`config.mk`:
```
export PLATFORM = asap7
export DESIGN_NAME = cic_comb_m256_n1_flat
export DESIGN_NICKNAME = d
export VERILOG_FILES = /design/src/rtl/cic_comb_m256_n1_pkg.sv /design/src/rtl/cic_comb_m256_n1_if.sv /design/src/rtl/cic_comb_delay_ram.sv /design/src/rtl/cic_comb_m256_n1.sv /design/src/flat_wrapper.sv
export SDC_FILE = /design/constraint.sdc
export NUM_CORES = 2
export LEC_CHECK = 0
export ABC_CLOCK_PERIOD_IN_PS = 386
export BUFFER_PORTS_ARGS = -buffer_cell BUFx2_ASAP7_75t_R
export CAP_MARGIN = 0
export CORE_MARGIN = 1
export CORE_UTILIZATION = 50
export CORNER = BC
export DETAILED_ROUTE_END_ITERATION = 6
export PLACE_DENSITY = 0.73
export SYNTH_ARGS = -nofsm -noshare
export SYNTH_HDL_FRONTEND = slang
export SYNTH_SLANG_ARGS = --single-unit
export TNS_END_PERCENT = 5
```
`constraint.sdc`:
```
# times in ps, capacitances in fF
create_clock -name clk -period 386 [get_ports clk]
set_input_delay 77.2 -clock clk [delete_from_list [all_inputs] [get_ports clk]]
set_output_delay 77.2 -clock clk [all_outputs]
set_load 0.5 [all_outputs]
```
`src/rtl/cic_comb_m256_n1_pkg.sv`:
```
// Shared channelizer CIC constants: comb geometry and DSP48 integrator opcodes.
// Integrator, comb and downstream decimation stages all take their sizes from here.
package cic_comb_m256_n1_pkg;

  localparam int CIC_IW     = 5;
  localparam int CIC_M      = 256;
  localparam int CIC_LOG2_M = $clog2(CIC_M);
  localparam int CIC_SIG_W  = CIC_IW + CIC_LOG2_M;
  localparam int CIC_IN_W   = 48;

  // Upstream DSP48 opcode; the comb sees opcode 1 as its clear strobe
  typedef enum logic [0:0] {
    DSP_OP_ACCUM = 1'b0,
    DSP_OP_CLEAR = 1'b1
  } dsp_op_e;

endpackage

```
`src/rtl/cic_comb_m256_n1_if.sv`:
```
// Sample stream between the DSP48 integrator and the CIC comb stage.
interface cic_comb_m256_n1_if #(
  parameter int IN_W  = 48,
  parameter int SIG_W = 13
);

  logic [IN_W-1:0]  p_in;
  logic             in_valid;
  logic             clear;
  logic [SIG_W-1:0] out_data;
  logic             out_valid;
  logic             primed;

  modport master (
    output p_in, in_valid, clear,
    input  out_data, out_valid, primed
  );

  modport slave (
    input  p_in, in_valid, clear,
    output out_data, out_valid, primed
  );

endinterface

```
`src/rtl/cic_comb_delay_ram.sv`:
```
// Simple dual-port M x SIG_W delay line with registered read-first output.
module cic_comb_delay_ram #(
  parameter int DEPTH = 256,
  parameter int WIDTH = 13
) (
  input  logic                     clk,
  input  logic                     we,
  input  logic [$clog2(DEPTH)-1:0] waddr,
  input  logic [WIDTH-1:0]         wdata,
  input  logic [$clog2(DEPTH)-1:0] raddr,
  output logic [WIDTH-1:0]         rdata
);

  logic [WIDTH-1:0] mem [DEPTH];

  // No reset on purpose: contents are only trusted once the fill counter says so
  always_ff @(posedge clk) begin
    if (we) begin
      mem[waddr] <= wdata;
    end
    rdata <= mem[raddr];
  end

endmodule

```
`src/rtl/cic_comb_m256_n1.sv`:
```
// CIC comb, N=1: y[n] = x[n] - x[n-M] on the low SIG_W bits of the integrator word.
// Two-cycle latency: RAM read, subtract, register.
module cic_comb_m256_n1
  import cic_comb_m256_n1_pkg::*;
#(
  parameter int IW    = CIC_IW,
  parameter int M     = CIC_M,
  parameter int IN_W  = CIC_IN_W,
  parameter int SIG_W = IW + $clog2(M)
) (
  input  logic                clk,
  input  logic                resetn,
  cic_comb_m256_n1_if.slave   bus
);

  localparam int AW = $clog2(M);
  localparam logic [AW:0] FILL_FULL = {1'b1, {AW{1'b0}}};

  logic [AW-1:0]    wr_ptr_reg, wr_ptr_next, wr_addr;
  logic [AW:0]      fill_reg, fill_next;
  logic             restart, accept, use_sub;
  logic [SIG_W-1:0] x, ram_rdata, diff;
  logic [SIG_W-1:0] x_d1_reg;
  logic             v1_reg, use_sub_d1_reg;
  logic [SIG_W-1:0] out_data_reg;
  logic             out_valid_reg;
  logic             unused_p_in_hi;

  // Modular CIC arithmetic lets the integrator's upper bits be dropped
  assign x              = bus.p_in[SIG_W-1:0];
  assign unused_p_in_hi = ^bus.p_in[IN_W-1:SIG_W];

  always_comb begin
    restart     = (dsp_op_e'(bus.clear) == DSP_OP_CLEAR);
    accept      = bus.in_valid;
    wr_addr     = restart ? '0 : wr_ptr_reg;
    use_sub     = !restart && (fill_reg == FILL_FULL);
    wr_ptr_next = wr_ptr_reg;
    fill_next   = fill_reg;
    if (restart) begin
      wr_ptr_next = '0;
      fill_next   = '0;
    end
    // A sample arriving with clear becomes the first post-clear sample
    if (accept) begin
      wr_ptr_next = wr_addr + 1'b1;
      if (fill_next != FILL_FULL) begin
        fill_next = fill_next + 1'b1;
      end
    end
  end

  cic_comb_delay_ram #(
    .DEPTH (M),
    .WIDTH (SIG_W)
  ) u_delay_ram (
    .clk   (clk),
    .we    (accept),
    .waddr (wr_addr),
    .wdata (x),
    .raddr (wr_addr),
    .rdata (ram_rdata)
  );

  assign diff = x_d1_reg - (use_sub_d1_reg ? ram_rdata : '0);

  always_ff @(posedge clk) begin
    if (!resetn) begin
      wr_ptr_reg     <= '0;
      fill_reg       <= '0;
      v1_reg         <= 1'b0;
      x_d1_reg       <= '0;
      use_sub_d1_reg <= 1'b0;
      out_valid_reg  <= 1'b0;
      out_data_reg   <= '0;
    end else begin
      wr_ptr_reg    <= wr_ptr_next;
      fill_reg      <= fill_next;
      v1_reg        <= accept;
      out_valid_reg <= v1_reg;
      if (accept) begin
        x_d1_reg       <= x;
        use_sub_d1_reg <= use_sub;
      end
      if (v1_reg) begin
        out_data_reg <= diff;
      end
    end
  end

  assign bus.out_data  = out_data_reg;
  assign bus.out_valid = out_valid_reg;
  assign bus.primed    = (fill_reg == FILL_FULL);

endmodule

```
`src/flat_wrapper.sv`:
```
// flat-port wrapper written by rule: the top's interface ports become plain ports
module cic_comb_m256_n1_flat import cic_comb_m256_n1_pkg::*;
#(
  parameter int IW    = CIC_IW,
  parameter int M     = CIC_M,
  parameter int IN_W  = CIC_IN_W,
  parameter int SIG_W = IW + $clog2(M)
)
  (clk, resetn, bus_p_in, bus_in_valid, bus_clear, bus_out_data, bus_out_valid, bus_primed);
  cic_comb_m256_n1_if #(.IN_W(IN_W), .SIG_W(SIG_W)) bus_i ();
  input  logic clk;
  input  logic resetn;
  input wire logic [$bits(bus_i.p_in)-1:0] bus_p_in;
  input wire logic [$bits(bus_i.in_valid)-1:0] bus_in_valid;
  input wire logic [$bits(bus_i.clear)-1:0] bus_clear;
  output wire logic [$bits(bus_i.out_data)-1:0] bus_out_data;
  output wire logic [$bits(bus_i.out_valid)-1:0] bus_out_valid;
  output wire logic [$bits(bus_i.primed)-1:0] bus_primed;
  assign bus_i.p_in = bus_p_in;
  assign bus_i.in_valid = bus_in_valid;
  assign bus_i.clear = bus_clear;
  assign bus_out_data = bus_i.out_data;
  assign bus_out_valid = bus_i.out_valid;
  assign bus_primed = bus_i.primed;
  cic_comb_m256_n1 #(.IW(IW), .M(M), .IN_W(IN_W), .SIG_W(SIG_W)) u_core (.clk(clk), .resetn(resetn), .bus(bus_i));
endmodule
```
* Word-level counts from Yosys, hierarchy flattened
Memories as Yosys holds them, arrays and structs flattened. A register that Yosys moved wholly into a read port is not among the register bits. Cells that the tools add are included.
Cells by class: add/subtract/negate cells 3, equal/unequal tests 2, muxes and demuxes 8, reduce and logical (&&, ||, !) cells 2
Operators with widths (number):
- $mux 9 | 3
- $mux 8 | 2
- $mux 13 | 1
- $sub 13x13->13 | 1
- $add 9x1->9 const B | 1
- $eq 9x9->1 const B | 1
- $ne 9x9->1 const B | 1
- $add 8x1->8 const B | 1
- $mux 1 | 2
- $logic_and 1x1->1 | 1
- $logic_not 1->1 | 1
Word-level totals: register bits 46, bits in writable memories 3328, bits of input ports 52, output and inout port bits 15, memories 1
Memories:
- u_core.u_delay_ram.mem | words 256, bits a word 13, read ports 1, clocked after memory_dff 1, write ports 1, RTL line cic_comb_delay_ram.sv:14 | logic [WIDTH-1:0] mem [DEPTH];

* Depth between registers and ports, before layout
depth after elaboration 4, depth in mapped cells 14

* By module
A second synthesis with hierarchy kept.
Second synthesis, totals: cell total of the unflattened synthesis 17511, area, all modules 2274.495 um^2
By module, submodules not included:
- cic_comb_delay_ram | instances 1, cells each 17143, area an instance 2228.830 um^2, sequential area each 974.236 um^2
- cic_comb_m256_n1 | instances 1, cells each 368, area an instance 45.665 um^2, sequential area each 13.414 um^2

* Least setup slack after synthesis
No wires, ideal clock.
path type input to register, start in bus_clear, end mem u_core.u_delay_ram.mem[89][10], arrival time 319.9 ps, path slack 51.0 ps, stages on the path 11, buffers on the path 6, cells stage by stage BUFx3 > NOR2x1 > BUFx3 > BUFx3 > BUFx3 > AND5x2 > BUFx4f > NAND2x1 > BUFx2 > NAND2x1 > OA21x2
Between the ends: cells in the longest elaborated chain, start to end 1
RTL lines:
- from (decl) | RTL line flat_wrapper.sv:15 | input wire logic [$bits(bus_i.clear)-1:0] bus_clear;
- $mux 8
- to (decl) | RTL line cic_comb_delay_ram.sv:14
No other way between the ends.

* Worst setup path in the final report
start reg u_core.wr_ptr_reg[0], end reg u_core.u_delay_ram.rdata[7], read port of u_core.u_delay_ram.mem
Between the ends: cells in the longest elaborated chain, start to end 1
RTL lines:
- from (decl) | RTL line cic_comb_m256_n1.sv:19 | logic [AW-1:0] wr_ptr_reg, wr_ptr_next, wr_addr;
- from (signal assigned) | RTL line cic_comb_m256_n1.sv:77 | wr_ptr_reg <= wr_ptr_next;
- $mux 8
- to (decl) | RTL line cic_comb_delay_ram.sv:11 | output logic [WIDTH-1:0] rdata
No other way between the ends. A chain may end at the register's enable or synchronous reset.

==> results.md <==
* Status: finished with violations
* HP Class: in -> reg
* Post-synth cell types at 40
* Worst-Skew Late Latency at between 100 and 150 ps
* Ys async rst share at 0%
* Syn Area/Cell at around 0.13 um2
* GP Congestion at ~0.6
* IO buf count at 31
* CTS tree: done
* H-tree depth at 4
* Cells on worst reg2reg path at 10
* Clk sinks at around 3400
* Die X at ~70 um
* Final Skew at approximately 15 ps
* Failing checks: negative setup slack
* Crit path DAT at 493 ps
* Gr usage total at about an eighth
* Starting Density at between 50% and 60%
* Setup ws final at -4.763 ps
* Max reg flops at roughly 3300
* Reg-to-reg startpoint: u_core.wr_ptr_reg[0]
* TritonRoute pass-1 iters at 5
* Unrepaired setup endpoints after global routing: no
* Hpwl dp at 36.40 mm
* Fin. max-slew vios at 0
* Antenna viol nets, final at 0
* Leakage power at ~1.8 uW
* IO Count at 67
* Post-route DRC at 0
* Most flop-heavy register: u_core.u_delay_ram.mem
* Vias at 158600
* Share of layout cells above drive strength 1 at approximately a third
* Cell Area, Synth at approximately 0.0023 mm2
* Layout area overhead at 4.296%
* Synth Register Bits at ~3400
* Synth warn at 1
* Nets at 17430
* Final setup vio count at 4
* Sequential share of the synthesized area at approximately 43%
* Pwr dens at around 11000 mW/mm2
* Hold path cells at 3
* Total gr overflow at 0
* Hold Crit Endpoint: u_core.u_delay_ram.mem[186][7]
* Critical path class: reg -> reg
* RR Endpoint: u_core.u_delay_ram.rdata[7]
* Main synth FF type: DFFHQNx1
* Routed vias/inst at roughly 8.7
* Top cells by area, synth: DFFHQNx1 (43%), OA21x2 (13%), NAND2x1 (11%)
* Max VDD drop at approximately 6.5 mV
* Cell row count at around 250
* Leading cell types by count after synthesis: DFFHQNx1 (3387), OA21x2 (3018), NAND2x1 (2860)
* DP Cell Count at around 18000
* Most frequent cell after synthesis: DFFHQNx1
* Highest Clock Rate at 2559 MHz
* Flop2flop setup slack at -5 ps
* DRT iter0 DRCs at 3906
* CTS root buf: BUFx16f
* Syn_nets at 17990
* Global-route wire length before repair at just over 80 mm
* Ant. Diodes at 0
* CTS Buf Count at 172
* Clock buffer depth at 4
* Yosys top cell area share at between 40 and 50%
* Die span in y at roughly 70 um
* Yosys top cell by area: DFFHQNx1
* CORE AREA at approximately 0.0046 mm2
* Synth Instances at around 18000
* Crit path time final at around 390 ps
* Period utilization at 101.2%
* DP Worst Slack at -11.68 ps
* Worst Tran Pin Value at ~250 ps
* Worst Setup Start Kind: register
* Final Non-Filler Cells at between 15000 and 20000
* Post-CTS Resized at 0
* CP required at around 490 ps
* Hold Vio Cnt, Final at 0
* Hold path startpoint: bus_p_in[7]
* Routed wire per std cell at ~3 um
* WL final at 55.65 mm
* Max Cap Viol at 0
* Vias in the first global route at 133300
* Largest net degree at the start of global routing at 64
* Maximum fanout along the worst path at 38
* Worst-path clk slew at ~17 ps
* Die area at a little under 0.005 mm2
* Worst setup EP type: register
* Slew Limit Headroom at between 20 and 25%
-- where the power goes --
group / switching [uW] / total [uW] / internal [uW]
Combinational: 967 / 1530 / 562
Sequential: 65.1 / 13300 / 13300
Clock: 4890 / 12000 / 7070
-- how the worst max path moves through the flow --
stage / from / to / slack [ps] / depth (start not counted)
finish: u_core.wr_ptr_reg[0] / u_core.u_delay_ram.rdata[7] / -5 / 10
global route: u_core.wr_ptr_reg[0] / u_core.u_delay_ram.rdata[7] / 10 / 10
detailed placement: bus_clear / u_core.u_delay_ram.rdata[5] / -12 / 11
floorplan: bus_clear / u_core.u_delay_ram.mem[89][10] / 51 / 11
CTS: u_core.wr_ptr_reg[1] / u_core.u_delay_ram.rdata[5] / 5 / 9
global placement: bus_clear / u_core.u_delay_ram.rdata[5] / -12 / 11
-- metrics by stage --
stage | setup TNS [ps] | hold WS [ps] | util [%] | total power, uW | area, um2
floorplan | 0 | 43.46 | - | 15020 | 2317
global placement | -73.83 | 44.22 | 50.25 | 15330 | 2317
detailed placement | -74.83 | 44.34 | 50.25 | 15330 | 2317
CTS | 0 | 0.1131 | 52.38 | 26830 | 2415
global route | 0 | 15.54 | 52.40 | 27230 | 2416
finish | -13.05 | 25.14 | 52.40 | 26820 | 2416
-- cell usage in the layout (no fill, tap or decap), types with 6 or more instances in the layout --
master    count
BUFx6f      377
XNOR2x2      24
AO21x1     2267
BUFx12       26
INVx3        22
NOR2x1      854
NAND2x1    2859
BUFx3       571
BUFx24      171
INVx1       693
AND2x2      919
AOI21x1     283
BUFx16f      17
BUFx5        12
OR3x1        26
BUFx4f       24
AO32x1       27
DFFHQNx1   3384
OR4x1       106
AND4x1        6
AND3x1      288
AND2x4       20
OAI21x1     421
AO22x1        8
BUFx2        69
OA211x2     661
OAI22x1     145
OR2x2        12
AO221x1     142
OA21x2     3018
-- worst max-delay path, stage by stage, from the launching register on --
cell	delay [ps]
DFFHQNx3	59
BUFx3	23
BUFx6f	21
BUFx6f	19
BUFx6f	32
OA211x2	41
OA21x2	17
OR4x1	31
AND3x1	21
OA211x2	30
OR4x1	26
-- routing by layer --
layer | routed length (um) | share of wire (%) | track usage (%)
M6 | 11 | 0.020 | 0
M5 | 963 | 1.7 | 1.533
M4 | 7184 | 13 | 3.098
M7 | 0 | 0 | 0
M2 | 21050 | 38 | 32.95
M3 | 26440 | 48 | 26.18
-- cells by family after synthesis --
group | after synthesis | synth area share [%]
and+or+nand+nor | 5109 | 19.42
DFF | 3387 | 42.63
AOI/OAI and AO/OA | 6985 | 30.81
buffers and inverters | 2423 | 6.927
xor gates and xnor gates | 27 | 0.1869
adders and majority gates | 3 | 0.02014
-- repair_timing --
| action | in CTS | in global routing |
|---|---|---|
| setup buffers | 0 | 10 |
| hold buffers | 21 | 0 |
| setup endpoints to repair | 0 | 9 |
| endpoints found under the hold margin | 87 | 0 |
-- cell type report --
class	instances	area [um2]
flip-flops and latches	3387	987.7
well taps	755	22.02
clock buffers	267	90.86
repair buffers	1001	109.7
multi-input cells	12120	1170
fillers	22520	2195
clock inverters	40	5.934
inverters	695	30.56
No activity file was read; power rests on OpenSTA's default activity.
